<file path="config.mk">
export PLATFORM = ihp-sg13g2
export DESIGN_NAME = stage_if
export DESIGN_NICKNAME = d
export VERILOG_FILES = /design/src/rtl/stage_if_pkg.sv /design/src/rtl/stage_if.sv
export SDC_FILE = /design/constraint.sdc
export NUM_CORES = 1
export LEC_CHECK = 0
export BUFFER_PORTS_ARGS = -buffer_cell sg13g2_buf_2
export CAP_MARGIN = 15
export CELL_PAD_IN_SITES_DETAIL_PLACEMENT = 0
export CELL_PAD_IN_SITES_GLOBAL_PLACEMENT = 2
export CORE_MARGIN = 18
export CORE_UTILIZATION = 41
export DETAILED_ROUTE_END_ITERATION = 16
export GPL_TIMING_DRIVEN = 0
export PLACE_DENSITY_LB_ADDON = 0.05
export SLEW_MARGIN = 20
export SYNTH_ARGS = -nofsm -noshare
export SYNTH_HDL_FRONTEND = slang
export SYNTH_SLANG_ARGS = --single-unit
</file>
<file path="constraint.sdc">
create_clock -name i_clk -period 2 [get_ports i_clk]
set_input_delay 0.1 -clock i_clk [delete_from_list [all_inputs] [get_ports i_clk]]
set_output_delay 0.1 -clock i_clk [all_outputs]
set_load 0.01 [all_outputs]
</file>
<file path="src/rtl/stage_if_pkg.sv">
// Shared types and constants for the instruction-fetch stage.
package stage_if_pkg;

    // Fetch FSM encoding, kept as plain constants for legacy tool flows.
    typedef logic [1:0] fetch_state_t;

    localparam fetch_state_t S_RESET   = 2'd0;
    localparam fetch_state_t S_FETCH   = 2'd1;
    localparam fetch_state_t S_HOLD    = 2'd2;
    localparam fetch_state_t S_DISCARD = 2'd3;

    // Instruction word used as a pipeline bubble.
    localparam logic [31:0] NOP_INST = 32'h0000_0000;

endpackage

</file>
<file path="src/rtl/stage_if.sv">
// Instruction-fetch stage: owns the PC, issues single-outstanding fetches
// and fills the IF/ID registers. Supports decode stall and redirect flush.
module stage_if #(
    parameter int unsigned                   DATA_IBUS_WIDTH = 32,
    parameter int unsigned                   ADDR_IBUS_WIDTH = 32,
    parameter logic [ADDR_IBUS_WIDTH-1:0]    RESET_PC        = '0,
    parameter logic [DATA_IBUS_WIDTH-1:0]    NOP_INST        = stage_if_pkg::NOP_INST
) (
    input  logic                       i_clk,
    input  logic                       i_rst,
    input  logic                       i_stall,
    input  logic                       i_pc_load,
    input  logic [ADDR_IBUS_WIDTH-1:0] i_pc_target,
    output logic [ADDR_IBUS_WIDTH-1:0] o_ibus_addr,
    output logic                       o_ibus_req,
    input  logic                       i_ibus_ack,
    input  logic [DATA_IBUS_WIDTH-1:0] i_ibus_rdata,
    output logic [DATA_IBUS_WIDTH-1:0] o_inst,
    output logic [ADDR_IBUS_WIDTH-1:0] o_pc_plus4,
    output logic                       o_valid
);
    import stage_if_pkg::*;

    fetch_state_t               r_state;
    logic [ADDR_IBUS_WIDTH-1:0] r_pc;
    logic [ADDR_IBUS_WIDTH-1:0] r_req_addr;
    logic                       r_req;

    logic [DATA_IBUS_WIDTH-1:0] r_buf_inst;
    logic [ADDR_IBUS_WIDTH-1:0] r_buf_pc4;
    logic                       r_buf_valid;

    logic [DATA_IBUS_WIDTH-1:0] r_inst;
    logic [ADDR_IBUS_WIDTH-1:0] r_pc_plus4;
    logic                       r_valid;

    logic [ADDR_IBUS_WIDTH-1:0] w_target;
    logic [ADDR_IBUS_WIDTH-1:0] w_pc_inc;
    logic                       w_ack;
    logic                       w_load_fetch;
    logic                       w_load_buf;

    // Redirect targets are forced word-aligned; PC wraps naturally.
    assign w_target = i_pc_target & ~ADDR_IBUS_WIDTH'(3);
    assign w_pc_inc = r_pc + ADDR_IBUS_WIDTH'(4);

    // Acks without an outstanding request are ignored.
    assign w_ack = i_ibus_ack & r_req;

    // In S_FETCH the request address always equals r_pc.
    assign w_load_fetch = (r_state == S_FETCH) & w_ack & ~i_pc_load & ~i_stall;
    assign w_load_buf   = (r_state == S_HOLD) & r_buf_valid & ~i_pc_load & ~i_stall;

    // Fetch FSM: PC, request address/strobe and the one-entry hold buffer.
    always_ff @(posedge i_clk) begin
        if (i_rst) begin
            r_state     <= S_RESET;
            r_pc        <= RESET_PC;
            r_req_addr  <= RESET_PC;
            r_req       <= 1'b0;
            r_buf_inst  <= NOP_INST;
            r_buf_pc4   <= '0;
            r_buf_valid <= 1'b0;
        end else begin
            case (r_state)
                S_RESET: begin
                    r_state    <= S_FETCH;
                    r_req      <= 1'b1;
                    r_req_addr <= r_pc;
                end
                S_FETCH: begin
                    if (w_ack) begin
                        if (i_pc_load) begin
                            r_pc       <= w_target;
                            r_req_addr <= w_target;
                        end else if (i_stall) begin
                            r_buf_inst  <= i_ibus_rdata;
                            r_buf_pc4   <= w_pc_inc;
                            r_buf_valid <= 1'b1;
                            r_pc        <= w_pc_inc;
                            r_req       <= 1'b0;
                            r_state     <= S_HOLD;
                        end else begin
                            r_pc       <= w_pc_inc;
                            r_req_addr <= w_pc_inc;
                        end
                    end else if (i_pc_load) begin
                        // Old request stays on the bus until it is acked.
                        r_pc    <= w_target;
                        r_state <= S_DISCARD;
                    end
                end
                S_HOLD: begin
                    if (i_pc_load) begin
                        r_buf_valid <= 1'b0;
                        r_pc        <= w_target;
                        r_req       <= 1'b1;
                        r_req_addr  <= w_target;
                        r_state     <= S_FETCH;
                    end else if (!i_stall) begin
                        r_buf_valid <= 1'b0;
                        r_req       <= 1'b1;
                        r_req_addr  <= r_pc;
                        r_state     <= S_FETCH;
                    end
                end
                S_DISCARD: begin
                    if (i_pc_load) begin
                        r_pc <= w_target;
                    end
                    if (w_ack) begin
                        r_req_addr <= i_pc_load ? w_target : r_pc;
                        r_state    <= S_FETCH;
                    end
                end
                default: begin
                    r_state <= S_RESET;
                    r_req   <= 1'b0;
                end
            endcase
        end
    end

    // IF/ID registers: flush beats stall, stall beats load, else bubble.
    always_ff @(posedge i_clk) begin
        if (i_rst) begin
            r_inst     <= NOP_INST;
            r_pc_plus4 <= '0;
            r_valid    <= 1'b0;
        end else if (i_pc_load) begin
            r_inst  <= NOP_INST;
            r_valid <= 1'b0;
        end else if (i_stall) begin
            r_inst     <= r_inst;
            r_pc_plus4 <= r_pc_plus4;
            r_valid    <= r_valid;
        end else if (w_load_fetch) begin
            r_inst     <= i_ibus_rdata;
            r_pc_plus4 <= w_pc_inc;
            r_valid    <= 1'b1;
        end else if (w_load_buf) begin
            r_inst     <= r_buf_inst;
            r_pc_plus4 <= r_buf_pc4;
            r_valid    <= 1'b1;
        end else begin
            r_inst  <= NOP_INST;
            r_valid <= 1'b0;
        end
    end

    assign o_ibus_addr = r_req_addr;
    assign o_ibus_req  = r_req;
    assign o_inst      = r_inst;
    assign o_pc_plus4  = r_pc_plus4;
    assign o_valid     = r_valid;

endmodule

</file>
Yosys cells after proc, flatten, opt, wreduce, memory -nomap -nowiden
Cells that the tools add are included.
{"block": "classes", "n_addsub": 1, "n_eq_ne": 12, "muxes": 37, "bitwise": 9, "reduce_logical": 13}
{"operator": "$mux 32", "count": 13}
{"operator": "$pmux 32 s4", "count": 1}
{"operator": "$pmux 32 s2", "count": 1}
{"operator": "$add 32x3->32 const B", "count": 1}
{"operator": "$ne 3x3->1 const B", "count": 5}
{"operator": "$reduce_and 5->1", "count": 3}
{"operator": "$mux 2", "count": 7}
{"operator": "$mux 1", "count": 12}
{"operator": "$ne 2x2->1 const B", "count": 4}
{"operator": "$pmux 2 s4", "count": 1}
{"operator": "$reduce_and 4->1", "count": 2}
{"operator": "$and 1x1->1", "count": 7}
{"operator": "$reduce_bool 2->1", "count": 3}
{"operator": "$eq 2x2->1 const B", "count": 2}
{"operator": "$reduce_or 2->1", "count": 2}
{"operator": "$pmux 1 s3", "count": 1}
{"operator": "$reduce_and 3->1", "count": 1}
{"operator": "$reduce_bool 3->1", "count": 1}
{"operator": "$eq 2x1->1 const B", "count": 1}
{"operator": "$logic_not 2->1", "count": 1}
{"operator": "$not 1->1", "count": 2}
{"operator": "$pmux 1 s2", "count": 1}
{"block": "totals", "regBits": 197, "input_bits": 69, "out_inout_bits": 98, "elab_cells": 82}

Longest topological paths before layout
Gate-level depths: netlist (run 1).
{"block": "depth", "word_depth": 6, "ltp_mapped": 9, "ltp_nobuf": 5}

Least setup slack after synthesis (run 1)
Ideal clock, no wire load.
{"block": "synth_path", "path_kind": "flip-flop to flip-flop", "startpoint": "register r_pc[10]", "endpoint": "register r_req_addr[27], in the netlist o_ibus_addr[27]", "setup_time_ns": 0.124, "t_arrival_ns": 1.182, "t_required_ns": 1.876, "slack_ns": 0.694, "path_stages_with_launch": 8, "path_buffers": 2, "period_less_slack_ns": 1.306, "path_cell_list": "dfrbpq_1 buf_16 nand4_1 buf_4 or4_2 nor4_2 mux2_1 a21oi_1"}
{"block": "synth_between", "elab_chain_len": 5}
{"element": "start: declaration", "line": "stage_if.sv:25", "rtl": "logic [ADDR_IBUS_WIDTH-1:0] r_pc;"}
{"element": "start signal: assignment", "line": "stage_if.sv:74", "rtl": "r_pc <= w_target;"}
{"element": "start signal: assignment", "line": "stage_if.sv:80", "rtl": "r_pc <= w_pc_inc;"}
{"element": "start signal: assignment", "line": "stage_if.sv:84", "rtl": "r_pc <= w_pc_inc;"}
{"element": "$add 32x3->32", "line": "stage_if.sv:45", "rtl": "assign w_pc_inc = r_pc + ADDR_IBUS_WIDTH'(4);"}
{"element": "$mux 32", "line": "stage_if.sv:76", "rtl": "end else if (i_stall) begin"}
{"element": "$mux 32", "line": "stage_if.sv:73", "rtl": "if (i_pc_load) begin"}
{"element": "$mux 32", "line": "stage_if.sv:72", "rtl": "if (w_ack) begin"}
{"element": "$pmux 32 s4", "line": "stage_if.sv:65", "rtl": "case (r_state)"}
{"element": "end signal: assignment", "line": "stage_if.sv:69", "rtl": "r_req_addr <= r_pc;"}
{"element": "end signal: assignment", "line": "stage_if.sv:75", "rtl": "r_req_addr <= w_target;"}
{"element": "end signal: assignment", "line": "stage_if.sv:85", "rtl": "r_req_addr <= w_pc_inc;"}
{"element": "end: declaration", "line": "stage_if.sv:26", "rtl": "logic [ADDR_IBUS_WIDTH-1:0] r_req_addr;"}
Every way passes these cells. The select of a mux whose other input is x is not followed.
A chain may end at the register's enable or synchronous reset.

Worst setup path after layout (run 1)
{"block": "layout_path", "startpoint": "register r_state[0]", "endpoint": "register r_req_addr[5], in the netlist o_ibus_addr[5]"}
{"block": "layout_between", "elab_chain_len": 3, "elab_cells_between_ends": 10, "classes_between": "eq/ne: 7; mux: 1; reduce/logical: 2"}
{"element": "start: declaration", "line": "stage_if.sv:24", "rtl": "fetch_state_t r_state;"}
{"element": "start signal: assignment", "line": "stage_if.sv:57", "rtl": "r_state <= S_RESET;"}
{"element": "start signal: assignment", "line": "stage_if.sv:67", "rtl": "r_state <= S_FETCH;"}
{"element": "start signal: assignment", "line": "stage_if.sv:82", "rtl": "r_state <= S_HOLD;"}
{"element": "$eq 2x1->1 / $eq 2x2->1 (equally long branches)", "line": "stage_if.sv:65"}
{"element": "$ne 3x3->1 (no line) / $ne 2x2->1 (equally long branches)"}
{"element": "$reduce_and 4->1 (no line)"}
Parallel ways exist; a longest one is shown, timed or not.

==> results of run 1 <==
-- power by group --
part	switching (mW)	total, mW	internal [mW]
clock	1.33	3.72	2.39
combinational	0.615	0.991	0.375
sequential	0.0457	5.54	5.49
total	2.00	10.2	8.25
-- cells in the mapped netlist (17+ instances only) --
library cell       n  area share [%]
sg13g2_dfrbpq_1  197              48
sg13g2_a21oi_1   141             6.4
sg13g2_nand2_1   130             4.7
sg13g2_o21ai_1   114             5.2
sg13g2_nor2_1     85             3.1
sg13g2_buf_1      83             3.0
sg13g2_nor3_1     65             2.9
sg13g2_a221oi_1   55             4.0
sg13g2_a22oi_1    50             2.7
sg13g2_nand3_1    49             2.2
sg13g2_nor2b_1    48             2.2
sg13g2_buf_2      46             2.1
sg13g2_mux2_1     29             2.6
sg13g2_inv_1      24            0.65
sg13g2_and2_1     20            0.90
sg13g2_nand4_1    17            0.92
-- logic make-up (layout without fill, tap and decap cells) --
group | count (synthesis) | count (layout)
other cells | 1 | 197
mux | 31 | 31
xor+xnor | 23 | 23
simple gates | 486 | 486
buf+inv | 172 | 556
compound gates | 367 | 367
flops | 197 | 197
-- stage by stage --
stage                     TNS, ns  std cells
after floorplan                 0       1473
after global placement          0       1634
after detailed placement    -3.20       1744
after CTS                       0       1853
after global routing            0       1857
final                           0       1857
-- per-layer routing --
metal   part of all wire (%)  vias to the layer above  track usage [%]  wire length, µm
Metal1                     -                     5629                -                -
Metal3                    49                      375             22.7            31700
Metal5                 0.071                        -                0               46
Metal2                    46                     5474             28.8            30100
Metal4                   4.6                        6            0.597             3020
-- registers in the layout (all words and copies together) (netlist names) --
register / count
o_ibus_addr: 32
o_ibus_req: 1
o_inst: 32
o_pc_plus4: 32
o_valid: 1
r_buf_inst: 32
r_buf_pc4: 32
r_buf_valid: 1
r_pc: 32
r_state: 2
-- layout by cell type (no fill, tap or decap), types with 2 or more instances in the layout --
cell type / synthesis / final
sg13g2_a21o_1: 5 / 5
sg13g2_a21oi_1: 141 / 141
sg13g2_a21oi_2: 2 / 2
sg13g2_a221oi_1: 55 / 55
sg13g2_a22oi_1: 50 / 50
sg13g2_and2_1: 20 / 20
sg13g2_and3_1: 14 / 14
sg13g2_and4_1: 2 / 2
sg13g2_buf_1: 83 / 179
sg13g2_buf_16: 1 / 17
sg13g2_buf_2: 46 / 225
sg13g2_buf_4: 12 / 12
sg13g2_buf_8: 6 / 42
sg13g2_dfrbpq_1: 197 / 197
sg13g2_dlygate4sd3_1: 0 / 52
sg13g2_inv_1: 24 / 29
sg13g2_mux2_1: 29 / 29
sg13g2_mux2_2: 2 / 2
sg13g2_nand2_1: 130 / 129
sg13g2_nand2b_1: 9 / 9
sg13g2_nand3_1: 49 / 49
sg13g2_nand3b_1: 4 / 4
sg13g2_nand4_1: 17 / 17
sg13g2_nor2_1: 85 / 83
sg13g2_nor2_2: 5 / 7
sg13g2_nor2b_1: 48 / 48
sg13g2_nor3_1: 65 / 65
sg13g2_nor3_2: 3 / 3
sg13g2_nor4_1: 10 / 10
sg13g2_nor4_2: 4 / 4
sg13g2_o21ai_1: 114 / 114
sg13g2_or2_1: 15 / 15
sg13g2_or4_1: 5 / 5
sg13g2_tiehi: 1 / 197
sg13g2_xnor2_1: 13 / 13
sg13g2_xor2_1: 10 / 10
-- critical path, cell delays in order (launching register included) --
cell             delay, ns
sg13g2_dfrbpq_1       0.22
sg13g2_buf_4          0.12
sg13g2_buf_1          0.18
sg13g2_buf_1          0.20
sg13g2_buf_2          0.21
sg13g2_buf_1          0.21
sg13g2_buf_2          0.18
sg13g2_nor2_1         0.06
sg13g2_o21ai_1        0.09
sg13g2_nand4_1        0.18
sg13g2_a21oi_1        0.11
-- worst min-delay path by stage --
stage / start / end / slack, ns / cells after the start
floorplan: i_ibus_rdata[0] / r_buf_inst[0] / 0.21 / 2
global placement: i_ibus_rdata[16] / r_buf_inst[16] / 0.28 / 3
detailed placement: i_ibus_rdata[5] / r_buf_inst[5] / 0.28 / 3
CTS: i_pc_target[27] / r_pc[27] / 0.006 / 4
global route: i_pc_target[27] / r_pc[27] / 0.02 / 4
finish: i_pc_target[27] / r_pc[27] / 0.03 / 4
-- area by class of cell --
type	instances	area, µm²	area share, %
Inverter	24	131	0.497
Sequential cell	197	9650	36.7
Tie cell	197	1430	5.44
Timing Repair Buffer	330	3240	12.3
Buffer	148	1380	5.25
Clock inverter	5	27.2	0.104
Multi-Input combinational cell	907	8920	33.9
Clock buffer	49	1500	5.72
-- repair_timing --
action	CTS	global route
endpoints found under the hold margin	88	0
setup buffers	3	4
pin swaps	2	2
gates resized for setup	5	14
hold buffers	52	0
endpoints found under the setup margin	24	71
==> run metrics, run 1 <==
result of the run=finished, violations left; failing checks=max-fanout violations; number of unique standard cell types used by synthesis=36; sequential share of the synthesized area=48.1%; growth of design area from synthesis to finish=30.9%; Max rail drop VDD=0.00854 V; number of storage elements in the synthesis netlist=197; number of maximum-capacitance violations=0; filler cell count in the final layout=2815; Post-Syn Area per Cell=15.7 µm²; maximum fanout along the worst path=8; Post-synth top flop=sg13g2_dfrbpq_1; Die Area=0.0662 mm²; placeable core region=0.0484 mm²; clock tree skew after final layout=0.00945 ns; First-pass DRT Iterations=5; startpoint kind of the worst setup timing path=register; maximum operating frequency=527 MHz; final worst hold slack=0.0299 ns; CTS tree=built; share of the synthesized area in compound gates (AO/OA/AOI/OAI)=18.7%; Num Clock Sinks=197; via count of the first global-routing pass=11900; smallest setup slack after layout=0.102 ns; Buffers on Ports=161; Overflow after GRT=0; final antenna-violating net count=0; multiplexer share of the synthesized area=2.82%; source-to-sink clock delay at the later pin of the worst-skew pair=0.38 ns; Worst Path Arrival=2.14 ns; detailed-route wire length=64.9 mm; post-detailed-route DRC marker count=0; GRT Overall Usage=12.9%; final worst-path cycle share=94.9%; initial antenna violation count=0; Relative slew margins=79.6%; post-placement worst setup slack=-0.183 ns; critical path class=register to register; detail-routed net length per standard cell=34.9 µm; Final Hold Vio Count=0; DP Area=0.0238 mm²; H-tree level count=5; number of buffers inserted during clock tree synthesis=49; tap cells=0; antenna diode count=0; width of the die=257 µm; Cell Rows=58; setup slack of the most critical reg-to-reg path=0.10 ns; Final GP Congestion=0.504; r2r endpoint=o_ibus_addr[5]; clock-pin slew on the worst setup and hold paths=0.04 ns; simple-gate share of the synthesized area=21.2%; detailed-placement wirelength estimate=51.1 mm; count of vias placed by the detailed router=11500; logic depth of the worst register-to-register path=10; Via-to-Cell Ratio=6.18; root buffer cell=sg13g2_buf_8; main combinational cell family by area after synthesis=simple AND/OR/NAND/NOR gates; Post-Syn Area=0.0201 mm²; cells after synthesis=1277; PwrDens=390 mW/mm²; kind of path behind the tightest hold check=primary input to register; Final Power=10.2 mW; end of the critical path=o_ibus_addr[5]; pins over their fanout limit=1; end-of-flow core utilization=54.3%; nets=1923; Final Critical Period=1.90 ns; XOR/XNOR Fraction of Synth Area=1.66%; first-pass GRT wire length=93.8 mm; iteration-0 DRC count of the detailed router=723; crit path from=r_state[0]; CTS Buffer Depth=3; Least-Margin Pin Slew=0.512 ns; vertical extent of the die=257 µm; beginning of the worst register-to-register path=r_state[0]; type of element capturing the critical path=register; total count of max-transition violations in the final report=0; pin count of the biggest net entering global routing=17; proportion of layout cells with a drive suffix above 1=17.0%; leakage power figure=1510 nW; final cell area excluding filler cells=0.0263 mm²; total of warnings raised by yosys=1; data required time of the critical path=2.25 ns; initial core utilization=41.5%; setup repair after global routing missed its margin=no; Final setup viols=0; total I/O pin count=167
(Power assumes the default switching activity.)
==> run 2, diff against run 1 <==
Settings changed: MAX_ROUTING_LAYER from default to Metal4.
==> run 2 against run 1 <==
The run still ends with max-fanout violations unresolved. Final area hardly changed. Hold slack improved by 0.0013 ns. Critical path depth unchanged. Die area unchanged. Sequential share of layout area about the same. Worst setup slack lost 0.025 ns. Routed wire length is essentially flat. First-iteration DRC count down 6.4%. Core utilization hardly changed. Clock-buffer cell count unchanged. Critical path type unchanged.
==> run metrics, run 2 (synthesis results as in run 1) <==
result of the run=finished, violations left; failing checks=max-fanout violations; setup slack of the most critical reg-to-reg path=0.08 ns; detailed-route wire length=64.9 mm; highest-count cells in the layout ignoring fill and taps=sg13g2_buf_2 (226), sg13g2_dfrbpq_1 (197), sg13g2_tiehi (197); startpoint kind of the worst setup timing path=register; Min-Delay Path Depth=4; post-placement worst setup slack=-0.183 ns; smallest setup slack after layout=0.0777 ns; initial core utilization=41.5%; CP max stage cell=sg13g2_buf_1; vertical extent of the die=257 µm; source-to-sink clock delay at the later pin of the worst-skew pair=0.38 ns; data required time of the critical path=2.24 ns; r2r endpoint=r_pc[12]; most numerous cell on the critical path=sg13g2_buf_1; clock-pin slew on the worst setup and hold paths=0.04 ns; Overflow after GRT=0; total I/O pin count=167; type of element capturing the critical path=register; Finished Layout Cells=1857; first-pass GRT wire length=94.1 mm; Final Critical Period=1.92 ns; Worst Path Arrival=2.16 ns; number of buffers inserted during clock tree synthesis=49; wire length on Metal4=3.20 mm; GRT Overall Usage=17.8%; Relative slew margins=78.1%; Cell Rows=58; detail-routed net length per standard cell=35.0 µm; maximum operating frequency=520 MHz; via count of the first global-routing pass=11900; beginning of the worst register-to-register path=r_state[0]; leakage power figure=1510 nW; PwrDens=390 mW/mm²; critical path class=register to register; nets=1923; tap cells=0; end of the critical path=r_pc[12]; DP Area=0.0238 mm²; Buffers on Ports=161; final worst hold slack=0.0312 ns; Placed Cells=1744; final worst-path cycle share=96.1%; Least-Margin Pin Slew=0.549 ns; logic depth of the worst register-to-register path=10; Metal2 layer wirelength in the final routing=29.9 mm; post-detailed-route DRC marker count=0; number of cells on the critical path=10; Max rail drop VDD=0.00849 V; Final setup viols=0; CTS tree=built; worst path buffer plus inverter count=6; pins over their fanout limit=1; CTS Buffer Depth=3; clock tree skew after final layout=0.00952 ns; largest stage delay on the critical path=0.28 ns; crit path from=r_state[0]; initial antenna violation count=0; root buffer cell=sg13g2_buf_8; Num Clock Sinks=197; Die Area=0.0662 mm²; H-tree level count=5; setup repair after global routing missed its margin=no; final cell area excluding filler cells=0.0263 mm²; Final Hold Vio Count=0; Metal3 wirelength from detailed routing=31.8 mm; detailed-placement wirelength estimate=51.1 mm; kind of path behind the tightest hold check=primary input to register; First-pass DRT Iterations=4; pin count of the biggest net entering global routing=17; proportion of layout cells with a drive suffix above 1=17.1%; iteration-0 DRC count of the detailed router=677; width of the die=257 µm; Final GP Congestion=0.626; antenna diode count=0; maximum fanout along the worst path=8; cell family with most CP delay=buffers and inverters; critical path cell sequence=buf_4 > buf_1 > nor2_2 > nor2_1 > buf_2 > buf_1 > buf_1 > buf_1 > a22oi_1 > a21oi_1; Via-to-Cell Ratio=6.16; growth of design area from synthesis to finish=30.9%; most common library cell in the layout ignoring fill and taps=sg13g2_buf_2; placeable core region=0.0484 mm²; final antenna-violating net count=0; number of maximum-capacitance violations=0; total count of max-transition violations in the final report=0; count of vias placed by the detailed router=11400
-- run 2: worst min-delay path by stage --
stage	from	endpoint	slack (ns)
4_1_cts	i_pc_target[27]	r_pc[27]	0.006
3_3_place_gp	i_ibus_rdata[16]	r_buf_inst[16]	0.28
5_1_grt	i_pc_target[27]	r_pc[27]	0.02
6_report	i_pc_target[27]	r_pc[27]	0.03
2_1_floorplan	i_ibus_rdata[0]	r_buf_inst[0]	0.21
3_5_place_dp	i_ibus_rdata[5]	r_buf_inst[5]	0.28
-- run 2: metal layers --
metal / GRT usage (%) / vias up / share of wire, %
Metal1: - / 5635 / -
Metal2: 28.6 / 5434 / 46
Metal3: 22.7 / 379 / 49
Metal4: 0.852 / 0 / 4.9
Metal5: - / - / 0
-- run 2: power breakdown --
part | internal, mW | switching [mW]
registers | 5.49 | 0.0461
clock network | 2.39 | 1.34
logic | 0.375 | 0.616
total | 8.25 | 2.00
-- run 2: layout make-up --
class / instances / area (µm²)
Buffer: 148 / 1380
Clock buffer: 49 / 1500
Clock inverter: 5 / 27.2
Fill cell: 2816 / 22100
Inverter: 24 / 131
Multi-Input combinational cell: 907 / 8920
Sequential cell: 197 / 9650
Tie cell: 197 / 1430
Timing Repair Buffer: 330 / 3240
-- run 2: worst min-delay path, delay by kind of cell --
| family | cells | cell delay, ns |
|---|---|---|
| AND/OR/NAND/NOR | 1 | 0.08 |
| buffers and inverters | 1 | 0.07 |
| AO/OA/AOI/OAI | 2 | 0.12 |
-- run 2: timing repair --
action | in CTS | in global routing
hold buffers | 52 | 0
hold endpoints to repair | 88 | 0
pin swaps | 2 | 2
setup endpoints to repair | 24 | 71
gates resized for setup | 5 | 15
setup buffers | 3 | 4
-- run 2: stage by stage --
step	setup TNS, ns	power, mW	util [%]
floorplan	0	6.06	-
global placement	0	6.42	47.4
detailed placement	-3.20	6.48	49.1
finish	0	10.3	54.3
CTS	0	10.2	54.1
global route	0	10.5	54.3
==> run 3, diff against run 2 <==
Settings changed: PLACE_DENSITY from default to 0.88, PLACE_DENSITY_LB_ADDON 0.05 to default.
==> run 3 against run 2 <==
Clock skew increased by 0.00079 ns. Total power barely moved. Sequential share of layout area rose by 0.081 points. The flow still finishes with violations (max-fanout violations). Hold slack lost 0.0048 ns.
==> run metrics, run 3 (synthesis results as in run 1) <==
width of the die=257 µm; clock-pin slew on the worst setup and hold paths=0.04 ns; maximum operating frequency=525 MHz; number of maximum-capacitance violations=0; Clk network pwr share=36.4%; Num Clock Sinks=197; nets=1922; detailed-placement wirelength estimate=50.7 mm; net switching power=1.99 mW; filler cell count in the final layout=2762; most common library cell in the layout ignoring fill and taps=sg13g2_buf_2; final cell area excluding filler cells=0.0262 mm²; Relative slew margins=77.6%; initial core utilization=41.5%; kind of path behind the tightest hold check=primary input to register; Buffers on Ports=161; count of vias placed by the detailed router=11500; Sum Neg Setup Slack=0 ns; beginning of the worst register-to-register path=r_pc[19]; failing checks=max-fanout violations; antenna diode count=0; clock tree skew after final layout=0.0103 ns; smallest setup slack after layout=0.0949 ns; Final Critical Period=1.91 ns; highest-count cells in the layout ignoring fill and taps=sg13g2_buf_2 (230), sg13g2_dfrbpq_1 (197), sg13g2_tiehi (197); growth of design area from synthesis to finish=30.6%; CTS tree=built; post-placement worst setup slack=-0.112 ns; CTS Buffer Depth=3; portion of total power attributed to combinational logic=9.5%; setup slack of the most critical reg-to-reg path=0.09 ns; placeable core region=0.0484 mm²; data required time of the critical path=2.24 ns; Cell Rows=58; Least-Margin Pin Slew=0.563 ns; pins over their fanout limit=1; Max rail drop VDD=0.0131 V; logic depth of the worst register-to-register path=10; post-detailed-route DRC marker count=0; crit path from=r_pc[19]; Final Hold Vio Count=0; maximum fanout along the worst path=8; Final GP Congestion=0.636; Final setup viols=0; leakage power figure=1530 nW; Die Area=0.0662 mm²; iteration-0 DRC count of the detailed router=774; initial antenna violation count=0; vertical extent of the die=257 µm; final worst hold slack=0.0263 ns; PwrDens=390 mW/mm²; Final Power=10.2 mW; result of the run=finished, violations left; DP Area=0.0238 mm²; GRT Overall Usage=17.5%; Via-to-Cell Ratio=6.18; source-to-sink clock delay at the later pin of the worst-skew pair=0.38 ns; total count of max-transition violations in the final report=0; internal power=8.25 mW; tap cells=0; Min-Delay Endpoint=r_pc[15]; Sw Ratio=19.5%; Finished Layout Cells=1856; final antenna-violating net count=0; total I/O pin count=167; final worst-path cycle share=95.3%; H-tree level count=5; root buffer cell=sg13g2_buf_8; Worst Path Arrival=2.15 ns; startpoint of the most critical hold path=i_pc_target[15]; First-pass DRT Iterations=5; proportion of layout cells with a drive suffix above 1=17.2%; detailed-route wire length=64.3 mm; Placed Cells=1744; number of buffers inserted during clock tree synthesis=49; sequential fraction of design power=54.1%; via count of the first global-routing pass=11700; end-of-flow core utilization=54.2%; pin count of the biggest net entering global routing=17; type of element capturing the critical path=register; Overflow after GRT=0; r2r endpoint=o_ibus_addr[23]; startpoint kind of the worst setup timing path=register; Min-Delay Path Depth=3; critical path class=register to register; first-pass GRT wire length=92.1 mm; detail-routed net length per standard cell=34.6 µm
## run 3: how the worst max path moves through the flow
stage	endpoint	slack [ns]	cells after the start
after detailed placement	r_pc[27]	-0.11	9
after CTS	r_pc[7]	0.004	10
after global routing	r_pc[7]	-0.004	11
final	o_ibus_addr[23]	0.09	10
after floorplan	o_ibus_addr[27]	0.69	7
after global placement	r_pc[27]	0.27	6
## run 3: area by class of cell
cell class	instances	area, µm²	area share (%)
inverter	24	131	0.498
tie	197	1430	5.45
buffer	148	1380	5.26
clock inverter	5	27.2	0.104
clock buffer	49	1500	5.74
multi-input combinational	907	8920	34.0
sequential	197	9650	36.8
timing repair buffer	329	3180	12.1
## run 3: power groups by stage
stage               Clock [mW]  Sequential [mW]  Combinational (mW)
detailed placement           0             5.59               0.887
global route              3.91             5.54                1.06
floorplan                    0             5.59               0.471
CTS                       3.74             5.53               0.951
finish                    3.73             5.54               0.978
global placement             0             5.58               0.825
## run 3: routing by layer
| metal | wire length [µm] | share of wire, % | global-route usage, % | up-vias |
|---|---|---|---|---|
| Metal1 | - | - | - | 5629 |
| Metal2 | 29400 | 46 | 28.5 | 5388 |
| Metal3 | 30900 | 48 | 22.0 | 445 |
| Metal4 | 4010 | 6.2 | 0.793 | 0 |
| Metal5 | 0 | 0 | - | - |
## run 3: critical path: stages, from the launching register on
cell	delay, ns
sg13g2_dfrbpq_1	0.17
sg13g2_buf_2	0.10
sg13g2_buf_1	0.20
sg13g2_nand4_1	0.20
sg13g2_nor4_2	0.16
sg13g2_buf_2	0.14
sg13g2_buf_8	0.09
sg13g2_buf_1	0.18
sg13g2_a21oi_1	0.18
sg13g2_o21ai_1	0.23
sg13g2_a21oi_1	0.12
## run 3: repair_timing
item,4_1_cts,5_1_grt
setup buffers,2,7
hold buffers,49,0
hold endpoints to repair,84,0
resized for setup,4,17
endpoints found under the setup margin,22,68
pin swaps,1,4
